$ cat src/rtl/my_pkg.sv
// Shared fetch-path constants and the decode-facing entry type.
// pc_reg takes its reset value from RESET_PC here.
package my_pkg;

   localparam int ADDR_WIDTH  = 32;
   localparam int DATA_WIDTH  = 32;
   localparam int INSTR_BYTES = 4;
   localparam logic [ADDR_WIDTH-1:0] RESET_PC = 32'h0000_1000;

   typedef struct packed {
      logic [ADDR_WIDTH-1:0] pc;
      logic [DATA_WIDTH-1:0] instr;
   } fetch_entry_t;

endpackage

$ cat src/rtl/sync_fifo.sv
// Small synchronous FIFO with flush, registered storage and a head-of-queue read port.
// A push when full is accepted only if a pop happens in the same cycle.
module sync_fifo #(
   parameter int WIDTH = 8,
   parameter int DEPTH = 2,
   localparam int CNT_W = $clog2(DEPTH + 1),
   localparam int PTR_W = (DEPTH > 1) ? $clog2(DEPTH) : 1
) (
   input  logic             clk,
   input  logic             rst_n,
   input  logic             flush,
   input  logic             push,
   input  logic [WIDTH-1:0] push_data,
   input  logic             pop,
   output logic [WIDTH-1:0] head_data,
   output logic [CNT_W-1:0] count,
   output logic             full,
   output logic             empty
);

   logic [WIDTH-1:0] mem [DEPTH];
   logic [PTR_W-1:0] wr_ptr;
   logic [PTR_W-1:0] rd_ptr;
   logic             do_push;
   logic             do_pop;

   function automatic logic [PTR_W-1:0] ptr_inc(input logic [PTR_W-1:0] p);
      return (p == PTR_W'(DEPTH - 1)) ? '0 : p + PTR_W'(1);
   endfunction

   assign empty     = (count == '0);
   assign full      = (count == CNT_W'(DEPTH));
   assign do_pop    = pop & ~empty;
   assign do_push   = push & (~full | do_pop);
   assign head_data = mem[rd_ptr];

   // Flush wins over a same-cycle push or pop.
   always_ff @(posedge clk or negedge rst_n) begin
      if (!rst_n) begin
         wr_ptr <= '0;
         rd_ptr <= '0;
         count  <= '0;
         for (int i = 0; i < DEPTH; i++) mem[i] <= '0;
      end else if (flush) begin
         wr_ptr <= '0;
         rd_ptr <= '0;
         count  <= '0;
      end else begin
         if (do_push) begin
            mem[wr_ptr] <= push_data;
            wr_ptr      <= ptr_inc(wr_ptr);
         end
         if (do_pop) rd_ptr <= ptr_inc(rd_ptr);
         case ({do_push, do_pop})
            2'b10:   count <= count + CNT_W'(1);
            2'b01:   count <= count - CNT_W'(1);
            default: ;
         endcase
      end
   end

endmodule

$ cat src/rtl/ifetch_ctrl.sv
// Instruction-fetch control: credit-limited in-order imem requests, PC queue for
// in-flight fetches, instruction buffer for decode, and pc_next back to pc_reg.
module ifetch_ctrl
   import my_pkg::*;
#(
   parameter int ADDR_WIDTH = my_pkg::ADDR_WIDTH,
   parameter int DATA_WIDTH = my_pkg::DATA_WIDTH,
   parameter int FIFO_DEPTH = 2,
   parameter logic [ADDR_WIDTH-1:0] RESET_PC = my_pkg::RESET_PC
) (
   input  logic                  clk,
   input  logic                  rst_n,
   input  logic [ADDR_WIDTH-1:0] pc_current,
   output logic [ADDR_WIDTH-1:0] pc_next,
   input  logic                  redirect_valid,
   input  logic [ADDR_WIDTH-1:0] redirect_pc,
   output logic                  imem_req_valid,
   input  logic                  imem_req_ready,
   output logic [ADDR_WIDTH-1:0] imem_req_addr,
   input  logic                  imem_rsp_valid,
   input  logic [DATA_WIDTH-1:0] imem_rsp_data,
   output logic                  if_valid,
   input  logic                  if_ready,
   output logic [ADDR_WIDTH-1:0] if_pc,
   output logic [DATA_WIDTH-1:0] if_instr
);

   localparam int CNT_W = $clog2(FIFO_DEPTH + 1);

   // Handshakes: a transfer happens on a cycle where valid & ready are both high;
   // a raised valid holds its payload until accepted (a redirect may withdraw a
   // request). The response channel has no ready: credit guarantees it a slot.

   logic [CNT_W-1:0]      outstanding;
   logic [CNT_W-1:0]      fifo_count;
   logic [CNT_W-1:0]      drop_cnt;
   logic                  credit_ok;
   logic                  req_fire;
   logic                  rsp_drop;
   logic                  rsp_keep;
   logic                  if_pop;
   logic [ADDR_WIDTH-1:0] rsp_pc;
   logic                  pcq_full;
   logic                  pcq_empty;
   logic                  ififo_full;
   logic                  ififo_empty;
   fetch_entry_t          rsp_entry;
   fetch_entry_t          head_entry;

   assign credit_ok = ({1'b0, outstanding} + {1'b0, fifo_count}) < (CNT_W + 1)'(FIFO_DEPTH);

   assign imem_req_valid = rst_n & credit_ok & ~redirect_valid;
   assign imem_req_addr  = pc_current;
   assign req_fire       = imem_req_valid & imem_req_ready;

   // Responses are discarded while older-path fetches drain, and always on a redirect cycle.
   assign rsp_drop  = imem_rsp_valid & (redirect_valid | (drop_cnt != '0));
   assign rsp_keep  = imem_rsp_valid & ~rsp_drop;
   assign rsp_entry = '{pc: rsp_pc, instr: imem_rsp_data};

   assign if_valid = ~ififo_empty;
   assign if_pc    = head_entry.pc;
   assign if_instr = head_entry.instr;
   assign if_pop   = if_valid & if_ready & ~redirect_valid;

   // Occupancy of the PC queue is exactly the number of outstanding requests.
   sync_fifo #(
      .WIDTH (ADDR_WIDTH),
      .DEPTH (FIFO_DEPTH)
   ) u_pc_queue (
      .clk       (clk),
      .rst_n     (rst_n),
      .flush     (1'b0),
      .push      (req_fire),
      .push_data (pc_current),
      .pop       (imem_rsp_valid),
      .head_data (rsp_pc),
      .count     (outstanding),
      .full      (pcq_full),
      .empty     (pcq_empty)
   );

   sync_fifo #(
      .WIDTH ($bits(fetch_entry_t)),
      .DEPTH (FIFO_DEPTH)
   ) u_instr_fifo (
      .clk       (clk),
      .rst_n     (rst_n),
      .flush     (redirect_valid),
      .push      (rsp_keep),
      .push_data (rsp_entry),
      .pop       (if_pop),
      .head_data (head_entry),
      .count     (fifo_count),
      .full      (ififo_full),
      .empty     (ififo_empty)
   );

   // outstanding already counts fetches still to be dropped, so it replaces drop_cnt.
   always_ff @(posedge clk or negedge rst_n) begin
      if (!rst_n) begin
         drop_cnt <= '0;
      end else if (redirect_valid) begin
         drop_cnt <= outstanding - CNT_W'(imem_rsp_valid);
      end else if (imem_rsp_valid && (drop_cnt != '0)) begin
         drop_cnt <= drop_cnt - CNT_W'(1);
      end
   end

   always_comb begin
      pc_next = pc_current;
      if (rst_n) begin
         if (redirect_valid) begin
            pc_next = {redirect_pc[ADDR_WIDTH-1:2], 2'b00};
         end else if (req_fire) begin
            pc_next = pc_current + ADDR_WIDTH'(INSTR_BYTES);
         end
      end
   end

   a_rsp_has_req: assert property (@(posedge clk) disable iff (!rst_n)
      imem_rsp_valid |-> !pcq_empty);
   a_pcq_room: assert property (@(posedge clk) disable iff (!rst_n)
      req_fire |-> !pcq_full);
   a_fifo_room: assert property (@(posedge clk) disable iff (!rst_n)
      rsp_keep |-> (!ififo_full || if_pop));
   a_req_hold: assert property (@(posedge clk) disable iff (!rst_n)
      (imem_req_valid && !imem_req_ready) |=> (imem_req_valid || redirect_valid));
   a_reset_pc: assert property (@(posedge clk)
      $rose(rst_n) |-> (pc_current == RESET_PC));

endmodule

$ cat config.mk
export PLATFORM = ihp-sg13g2
export DESIGN_NAME = ifetch_ctrl
export DESIGN_NICKNAME = d
export VERILOG_FILES = /design/src/rtl/my_pkg.sv /design/src/rtl/sync_fifo.sv /design/src/rtl/ifetch_ctrl.sv
export SDC_FILE = /design/constraint.sdc
export NUM_CORES = 1
export LEC_CHECK = 0
export BUFFER_PORTS_ARGS = -buffer_cell sg13g2_buf_4
export CORE_MARGIN = 20
export CORE_UTILIZATION = 57
export CTS_BUF_LIST = sg13g2_buf_4
export CTS_CLUSTER_DIAMETER = 200
export DETAILED_ROUTE_END_ITERATION = 10
export GPL_TIMING_DRIVEN = 0
export PLACE_DENSITY_LB_ADDON = 0.1
export REMOVE_ABC_BUFFERS = 1
export SYNTH_ARGS = -nofsm -noshare
export SYNTH_HDL_FRONTEND = slang
export SYNTH_HIERARCHICAL = 1
export SYNTH_SLANG_ARGS = --single-unit
$ cat constraint.sdc
create_clock -name clk -period 2.05 [get_ports clk]
set_input_delay 0.205 -clock clk [delete_from_list [all_inputs] [get_ports clk]]
set_output_delay 0.205 -clock clk [all_outputs]
set_load 0.05 [all_outputs]
==> results.ini, run 1 <==
[run_status]
outcome = finished, final reports clean

[floorplan]
io_pins = 232
initial_core_util = 0.581
core_area_um2 = 32000
rows = 47
dieHeight_um = 221
die_w_um = 221
die_area_um2 = 48600
tapcell.inserted = 0

[finish]
stdcell_area_um2 = 23100
final_nets = 1259
syn_to_final_growth_pct = 24.2
n_antenna_cell = 0
post-route-util = 0.721
nFillCells = 1313
final_cell_mix = 287 x mux2_1, 281 x buf_4, 201 x dfrbpq_1, 76 x buf_1, 41 x nor2_1
final_cells = 1158
final_common_cell = mux2_1
drive_gt1_frac = 0.288

[clock_network]
cts-root-buf = buf_4
cts_buffers = 31
tritoncts = done
htree_levels = 2
worstSkewPairLatency_ns = 0.37
clk_pin_slew_ns = 0.06
clock_path_buffers = 3
clock_sinks = 202

[critical_path]
rr_worst_depth = 11
start_kind = primary input
cp_max_fo = 8
r2r_slack_ns = 0.15
cp.arrival_ns = 1.74
reg2reg_from = u_pc_queue/count[1]
path_class = in2out
crit_path_frequent_cell = buf_4
worst_path_max_delay_cell = buf_1
required_ns = 1.85
cp-end-kind = primary output
path_cells = buf_4 -> buf_1 -> buf_1 -> nor2b_2 -> nand4_1 -> buf_4 -> buf_4 -> nor4_1 -> xnor2_1 -> a21oi_1 -> buf_4
cpPeakStageDelay_ns = 0.21
startpoint = redirect_valid

[timing]
setup_viol = 0
fin_crit_ns = 1.95
drv_fanout = 0
min_period_over_period = 0.949
finalHoldViolations = 0
hold_slack_ns = 0.0328
worst_pin_slew_ns = 0.370
slew_violations = 0
clock.fmax_mhz = 514
relSlewSlack = 0.852
fin_skew_ns = 0.0120

[drt]
routed-wl-metal4_um = 536
drtIter0Drc = 310
drc = 0
dr_wl_metal3_um = 18700
wl_per_cell_um = 33.4
viasPerCell = 6.25
postRouteAntennaNets = 0
first_pass_iters = 4
wl_metal2_um = 19500
wirelength_um = 38700
num_vias = 7242

[min_path]
worstHoldPathType = in2reg
hold_depth = 2
worstHoldStart = pc_current[6]

[grt]
grt_max_degree = 9
grtUsagemetal2 = 0.241
grtUsagemetal3 = 0.177
grt_pass1_vias = 7845
grt_first_pass_wirelength_um = 57500
grt_busiest_layer = Metal2
globalRoutemetal4Util = 0.000274
antenna_found_initial = 0
gr-total-overflow = 0
track_usage = 0.103

[yosys]
synth_area_per_cell_um2 = 22.7
netlist_area_um2 = 18600
ys_warn_count = 5
syn_inst = 817

[pwr]
ir_drop_v = 0.00543
p_leak_nw = 752
power_density_nw_per_um2 = 495

[placement]
port_buffers = 229
place_inst = 1085
hpwl_um = 30000
dpl-instance-area_um2 = 21700
gp_congestion = 0.594

[run]
max_cap_viol_count = 0

cell type report:
class | instances | area [µm²] | share of cell area
Sequential cell | 202 | 9900 | 0.429
Multi-Input combinational cell | 521 | 7670 | 0.332
Timing Repair Buffer | 379 | 4880 | 0.211
Clock buffer | 33 | 479 | 0.0208
Inverter | 16 | 88.9 | 0.00385
Tie cell | 6 | 43.5 | 0.00189
Clock inverter | 1 | 18.1 | 0.000786
state kept, by name, summed over array words and instances (netlist names), 2 cells and up:
| name | count |
|---|---|
| u_pc_queue/mem | 64 |
| u_pc_queue/count | 2 |
| drop_cnt | 2 |
| u_instr_fifo/mem | 128 |
| u_instr_fifo/count | 2 |
path summary, 6_finish.rpt:
path | to
max in group asynchronous | u_pc_queue/mem[59]
hold / removal | u_pc_queue/mem[6]
min in group asynchronous | u_instr_fifo/mem[46]
setup reg to reg | u_pc_queue/mem[32]
setup / recovery | pc_next[8]
hold reg to reg | u_instr_fifo/mem[29]
routing by layer:
layer   vias to the layer above  share of wire
Metal3                       91           0.48
Metal1                     3739              -
Metal4                        0          0.014
Metal5                        -              0
Metal2                     3412           0.50
power by group:
group	total [mW]	internal, mW	switching, mW
Sequential	6.83	6.53	0.295
Clock	1.46	0.603	0.851
Combinational	3.14	1.47	1.67
what timing repair did:
action                                 CTS  global route
pin swaps                                5             7
hold buffers                             1            28
endpoints found under the hold margin    1            43
setup buffers                            9             4
gates resized for setup                 40            29
setup endpoints to repair              216           192
worst max-delay path: cells and delay by family:
| family | cells | cell delay (ns) |
|---|---|---|
| simple gates | 3 | 0.49 |
| buf+inv | 6 | 0.80 |
| compound gates | 1 | 0.09 |
| xor+xnor | 1 | 0.14 |
metrics by stage:
stage	power, mW	worst slack (ns)	setup TNS, ns
final	11.4	0.105	0
after floorplan	8.74	-0.816	-142.00
after global routing	11.8	-0.0486	-0.0486
after detailed placement	10.0	-1.34	-156.38
after CTS	11.4	0.000746	0
after global placement	9.97	-3.00	-537.15
No activity file was read; power rests on OpenSTA's default activity.
==> run 2: changes to the inputs <==
--- a/config.mk
+++ b/config.mk
@@ -5,11 +5,11 @@
 export SDC_FILE = /design/constraint.sdc
 export NUM_CORES = 1
 export LEC_CHECK = 0
-export BUFFER_PORTS_ARGS = -buffer_cell sg13g2_buf_4
+export BUFFER_PORTS_ARGS = -buffer_cell sg13g2_buf_2
 export CORE_MARGIN = 20
 export CORE_UTILIZATION = 57
 export CTS_BUF_LIST = sg13g2_buf_4
-export CTS_CLUSTER_DIAMETER = 200
+export CTS_CLUSTER_DIAMETER = 50
 export DETAILED_ROUTE_END_ITERATION = 10
 export GPL_TIMING_DRIVEN = 0
 export PLACE_DENSITY_LB_ADDON = 0.1
==> run 2 against run 1 <==
Final cell count grew 1.9%. Sequential share of layout area grew 2.2 points. Power shrank 0.70%. Count of clock-buffer cells in the layout grew 8. Global-route usage shrank 0.12 points. Non-clock buffer count grew 1. First-iteration DRC count grew 2.3%. Critical path depth shrank 1. Cell area shrank 4.9%. Critical path type is now reg2out.
==> results.ini, run 2 (synthesis gave the netlist of run 1 again) <==
[run_status]
outcome = finished, final reports clean

[grt]
grtUsagemetal3 = 0.175  ; -0.00270
gr-total-overflow = 0  ; unchanged
grt_busiest_layer = Metal2
grt_first_pass_wirelength_um = 57000  ; -0.80%
grt_max_degree = 9  ; unchanged
track_usage = 0.102  ; -0.00118
grtUsagemetal2 = 0.239  ; -0.00164
grt_pass1_vias = 7856  ; +0.14%
globalRoutemetal4Util = 0  ; -0.000274
antenna_found_initial = 0  ; unchanged

[finish]
final_nets = 1268  ; +0.71%
multi_input_area_um2 = 7660  ; about the same
final_cells = 1180  ; +1.9%
final_common_cell = mux2_1
stdcell_area_um2 = 21900  ; -4.9%
largestRegisters = u_instr_fifo/mem x128, u_pc_queue/mem x64
nFillCells = 1437  ; +9.4%
largest_register_ffs = 128  ; unchanged
post-route-util = 0.686  ; -0.0356
ff_latch_area_um2 = 9900  ; about the same
largest_register = u_instr_fifo/mem
n_antenna_cell = 0  ; unchanged
syn_to_final_growth_pct = 18.1
final_cell_mix = 287 x mux2_1, 252 x buf_2, 199 x dfrbpq_1, 93 x buf_1, 61 x buf_4
drive_gt1_frac = 0.301  ; +0.0124

[pwr]
p_sw_frac = 0.251  ; +0.00498
p_leak_nw = 781  ; +3.9%
seqPwrFrac = 0.602  ; +0.004
power_frac_clock = 0.151  ; +0.024
power_density_nw_per_um2 = 517  ; +4.4%
comb_power_share = 0.247  ; -0.028
ir_drop_v = 0.00531  ; -2.1%
p_sw_mw = 2.85  ; +1.3%
p_int_mw = 8.49  ; -1.4%

[critical_path]
required_ns = 1.85  ; about the same
path_cells = buf_8 -> nand2_2 -> nand4_1 -> buf_2 -> buf_8 -> buf_1 -> nor4_2 -> nor3_1 -> nor4_1 -> buf_4
cp_max_fo = 7  ; -1
crit_path_frequent_cell = buf_8
critical_path.top_delay_family = simple AND/OR/NAND/NOR gates
crit_buf_inv = 5  ; -1
start_kind = register
cpPeakStageDelay_ns = 0.21  ; about the same
worst_path_max_delay_cell = dfrbpq_2
path_class = reg2out
cp-end-kind = primary output
cp.arrival_ns = 1.75  ; about the same

[clock_network]
clk_pin_slew_ns = 0.05  ; about the same
worstSkewPairLatency_ns = 0.37  ; about the same
clock_path_buffers = 3  ; unchanged
htree_levels = 3  ; +1
tritoncts = done
cts-root-buf = buf_4
cts_buffers = 39  ; +26%
clock_sinks = 202  ; unchanged

[timing]
fin_crit_ns = 1.95  ; +0.00561 ns
clock.fmax_mhz = 513  ; -0.29%
finalHoldViolations = 0  ; unchanged
fin_skew_ns = 0.0196  ; +0.00766 ns
hold_slack_ns = 0.0353  ; +0.00248 ns
drv_fanout = 0  ; unchanged
rsz0062_at_grt = yes
slew_violations = 0  ; unchanged
worst_pin_slew_ns = 0.372  ; +0.00159 ns
setup_viol = 0  ; unchanged
relSlewSlack = 0.852  ; about the same
fin_ws_ns = 0.0991  ; -0.00561 ns
min_period_over_period = 0.952  ; +0.00274

[placement]
dpl-instance-area_um2 = 20500  ; -5.7%
place_ws_ns = -1.07  ; +0.273 ns
gp_congestion = 0.599  ; +0.82%
place_inst = 1085  ; unchanged
port_buffers = 229  ; unchanged
hpwl_um = 29500  ; -1.6%

[drt]
viasPerCell = 6.20  ; -0.83%
first_pass_iters = 4  ; unchanged
postRouteAntennaNets = 0  ; unchanged
drc = 0  ; unchanged
wl_per_cell_um = 32.5  ; -3.0%
num_vias = 7318  ; +1.0%
wirelength_um = 38300  ; -1.1%
drtIter0Drc = 317  ; +2.3%

[floorplan]
rows = 47  ; unchanged
die_area_um2 = 48600  ; unchanged
io_pins = 232  ; unchanged
dieHeight_um = 221  ; unchanged
initial_core_util = 0.581  ; unchanged
core_area_um2 = 32000  ; unchanged
die_w_um = 221  ; unchanged
tapcell.inserted = 0  ; unchanged

[run]
max_cap_viol_count = 0  ; unchanged

[min_path]
worstHoldPathType = in2reg

## run 2: changes by cell type in the layout (fill, tap and decap cells not counted), sizes merged
cell | previous run | this run
inv | 17 | 30
dlygate4sd3 | 29 | 10
buf | 383 | 411
## run 2: layout make-up
cell class	instances	share of cell area
Tie cell	6	0.00199
Clock inverter	14	0.00505
Multi-Input combinational cell	521	0.349
Inverter	16	0.00405
Clock buffer	41	0.0271
Sequential cell	202	0.451
Timing Repair Buffer	380	0.161
## run 2: worst reg2reg max path, delay by kind of cell, from the launching register on
| kind | cells | stage delay (ns) |
|---|---|---|
| buffers and inverters | 6 | 0.91 |
| and+or+nand+nor | 3 | 0.30 |
| DFF | 1 | 0.21 |
| muxes | 1 | 0.19 |
| AOI/OAI and AO/OA | 1 | 0.18 |
## run 2: what timing repair did
action,4_1_cts,5_1_grt
setup endpoints to repair,234,188
setup buffers,11,23
pin swaps,5,11
endpoints found under the hold margin,0,12
gates cloned,0,0
gates resized for setup,55,32
hold buffers,0,10
## run 2: layer usage
layer	share of wire	routed length [µm]
Metal4	0.027	1020
Metal2	0.49	18800
Metal3	0.48	18400
Metal5	0.00057	22
## run 2: path summary, 6_finish.rpt
| path | start | slack, ns | depth (start not counted) | end |
|---|---|---|---|---|
| max in group asynchronous | rst_n | 1.18 | 5 | u_instr_fifo/mem[7] |
| min reg2reg | u_instr_fifo/mem[112] | 0.32 | 1 | u_instr_fifo/mem[112] |
| min | imem_rsp_data[22] | 0.04 | 2 | u_instr_fifo/mem[86] |
| max | u_pc_queue/count[0] | 0.1 | 10 | pc_next[14] |
| max reg2reg | u_pc_queue/count[0] | 0.15 | 11 | u_pc_queue/mem[8] |
| min in group asynchronous | rst_n | 0.20 | 2 | u_pc_queue/mem[53] |
## run 2: stage by stage
| step | setup TNS, ns | power, mW |
|---|---|---|
| after floorplan | -142.00 | 8.74 |
| after global placement | -876.71 | 9.69 |
| after detailed placement | -169.93 | 9.69 |
| after CTS | 0 | 11.4 |
| after global routing | -0.383 | 11.7 |
| final | 0 | 11.3 |
## run 2: power by group through the flow
stage	registers, mW	clock network, mW	logic, mW
detailed placement	6.91	0	2.78
global placement	6.94	0	2.75
CTS	6.83	1.73	2.81
global route	6.89	1.88	2.97
finish	6.82	1.71	2.81
floorplan	6.81	0	1.93
==> run 3: changes to the inputs <==
--- a/config.mk
+++ b/config.mk
@@ -6,9 +6,10 @@
 export NUM_CORES = 1
 export LEC_CHECK = 0
 export BUFFER_PORTS_ARGS = -buffer_cell sg13g2_buf_2
+export CORE_ASPECT_RATIO = 1.75
 export CORE_MARGIN = 20
 export CORE_UTILIZATION = 57
-export CTS_BUF_LIST = sg13g2_buf_4
+export CTS_BUF_LIST = sg13g2_buf_4 sg13g2_buf_8
 export CTS_CLUSTER_DIAMETER = 50
 export DETAILED_ROUTE_END_ITERATION = 10
 export GPL_TIMING_DRIVEN = 0
==> constraint.sdc (replaced) <==
create_clock -name clk -period 2.05 [get_ports clk]
set_input_delay 0.205 -clock clk [delete_from_list [all_inputs] [get_ports clk]]
set_output_delay 0.205 -clock clk [all_outputs]
set_load 0.02 [all_outputs]
==> run 3 against run 2 <==
Worst setup slack improved by 0.019 ns. Die area is 1.2% higher. Clock skew fell by 0.015 ns. Count of clock-buffer cells in the layout fell by 8. Sequential share of layout area rose by 0.80 points. Worst hold slack better by 0.052 ns. Register-to-register slack about the same. Largest power group unchanged. Highest routed layer is now Metal4.
==> results.ini, run 3 (synthesis gave the netlist of run 1 again) <==
[run_status]
outcome = finished, final reports clean

[clock_network]
clock_sinks = 202  ; unchanged
holdBufCountCts = 0  ; unchanged
cts-root-buf = buf_8
worstSkewPairLatency_ns = 0.26  ; -0.11 ns
clk_pin_slew_ns = 0.03  ; -0.02 ns
cts_buffers = 31  ; -21%
tritoncts = done
htree_levels = 2  ; -1
clock_path_buffers = 3  ; unchanged

[finish]
largest_register = u_instr_fifo/mem
multi_input_area_um2 = 7640  ; -0.26%
final_common_cell = mux2_1
post-route-util = 0.677  ; -0.00922
largest_register_ffs = 128  ; unchanged
final_nets = 1230  ; -3.0%
stdcell_area_um2 = 21500  ; -1.8%
largestRegisters = u_instr_fifo/mem x128, u_pc_queue/mem x64
n_antenna_cell = 0  ; unchanged
final_cell_mix = 287 x mux2_1, 250 x buf_2, 202 x dfrbpq_1, 89 x buf_1, 41 x nor2_1
syn_to_final_growth_pct = 16.0
nFillCells = 1484  ; +3.3%
drive_gt1_frac = 0.283  ; -0.0177
ff_latch_area_um2 = 9900  ; about the same

[grt]
gr-total-overflow = 0  ; unchanged
antenna_found_initial = 0  ; unchanged
grt_pass1_vias = 7749  ; -1.4%
track_usage = 0.100  ; -0.00152
grt_first_pass_wirelength_um = 56200  ; -1.4%
grt_max_degree = 9  ; unchanged

[drt]
first_pass_iters = 4  ; unchanged
drtIter0Drc = 263  ; -17%
viasPerCell = 6.31  ; +1.7%
wl_per_cell_um = 33.2  ; +2.4%
wirelength_um = 37600  ; -1.9%
postRouteAntennaNets = 0  ; unchanged
num_vias = 7127  ; -2.6%
drc = 0  ; unchanged

[floorplan]
initial_core_util = 0.583  ; +0.00262
dieHeight_um = 279  ; +26%
die_area_um2 = 49200  ; +1.2%
tapcell.inserted = 0  ; unchanged
rows = 62  ; +32%
die_w_um = 176  ; -20%
core_area_um2 = 31800  ; -0.45%
io_pins = 232  ; unchanged

[placement]
place_ws_ns = -1.02  ; +0.0507 ns
hpwl_um = 29600  ; +0.45%
dpl-instance-area_um2 = 20500  ; about the same
gp_congestion = 0.615  ; +2.6%
port_buffers = 229  ; unchanged

[critical_path]
required_ns = 2.19  ; +0.34 ns
path_class = in2reg
cp-end-kind = register
start_kind = primary input
cp.arrival_ns = 2.07  ; +0.32 ns
cp_max_fo = 8  ; +1

[timing]
relSlewSlack = 0.874  ; +0.0222
fin_crit_ns = 1.93  ; -0.0185 ns
hold_slack_ns = 0.0873  ; +0.0520 ns
slew_violations = 0  ; unchanged
setup_viol = 0  ; unchanged
fin_ws_ns = 0.118  ; +0.0185 ns
finalHoldViolations = 0  ; unchanged
rsz0062_at_grt = no
min_period_over_period = 0.943  ; -0.00903
drv_fanout = 0  ; unchanged
clock.fmax_mhz = 517  ; +0.96%
fin_skew_ns = 0.00458  ; -0.0151 ns
worst_pin_slew_ns = 0.317  ; -0.0556 ns

[min_path]
worstHoldPathType = in2reg

[pwr]
total_power_mw = 11.1  ; -2.1%
p_leak_nw = 784  ; +0.39%
power_density_nw_per_um2 = 515  ; -0.37%
ir_drop_v = 0.00744  ; +40%

[run]
max_cap_viol_count = 0  ; unchanged

run 3: critical path: stages:
cell and delay, ns:
buf_2 0.11, buf_2 0.13, buf_4 0.13, nor2b_2 0.15
nand4_1 0.13, buf_4 0.13, buf_2 0.11, inv_2 0.08
o21ai_1 0.13, nor3_2 0.10, buf_1 0.24, buf_2 0.22
mux2_1 0.19
run 3: worst paths after layout:
kind,start,to,slack (ns),cells after the start
worst max-delay path,rst_n,u_pc_queue/mem[2],0.12,13
worst min-delay path,imem_rsp_valid,drop_cnt[1],0.09,2
worst max register to register,u_pc_queue/count[0],u_pc_queue/mem[2],0.15,11
worst min register to register,u_pc_queue/mem[25],u_pc_queue/mem[25],0.32,1
max in group asynchronous,rst_n,u_instr_fifo/mem[24],0.96,5
min in group asynchronous,rst_n,u_instr_fifo/mem[8],0.36,2
run 3: metrics by stage:
step / instances / TNS, ns
floorplan: 745 / -125.44
global placement: 974 / -885.01
detailed placement: 1087 / -101.97
CTS: 1125 / 0
global route: 1130 / 0
finish: 1130 / 0
run 3: report_power, final:
group          internal [mW]  switching (mW)  total (mW)
Combinational           1.14           0.984        2.12
Clock                   1.19           0.937        2.13
Sequential              6.56           0.288        6.85
run 3: cell type report:
type / instances / area share
clock inverter: 2 / 0.000758
clock buffer: 33 / 0.0361
tie: 6 / 0.00202
multi-input combinational: 521 / 0.355
timing repair buffer: 350 / 0.143
sequential: 202 / 0.459
inverter: 16 / 0.00430
run 3: what timing repair did:
action / 4_1_cts / 5_1_grt
resized for setup: 35 / 13
setup buffers: 4 / 6
pin swaps: 4 / 2
endpoints found under the setup margin: 177 / 127
run 3: layer usage:
layer   GRT usage  wire [µm]  up-vias
Metal5          0          0        -
Metal3      0.165      17700      102
Metal1          -          -     3687
Metal4          0        883        0
Metal2      0.245      19000     3338
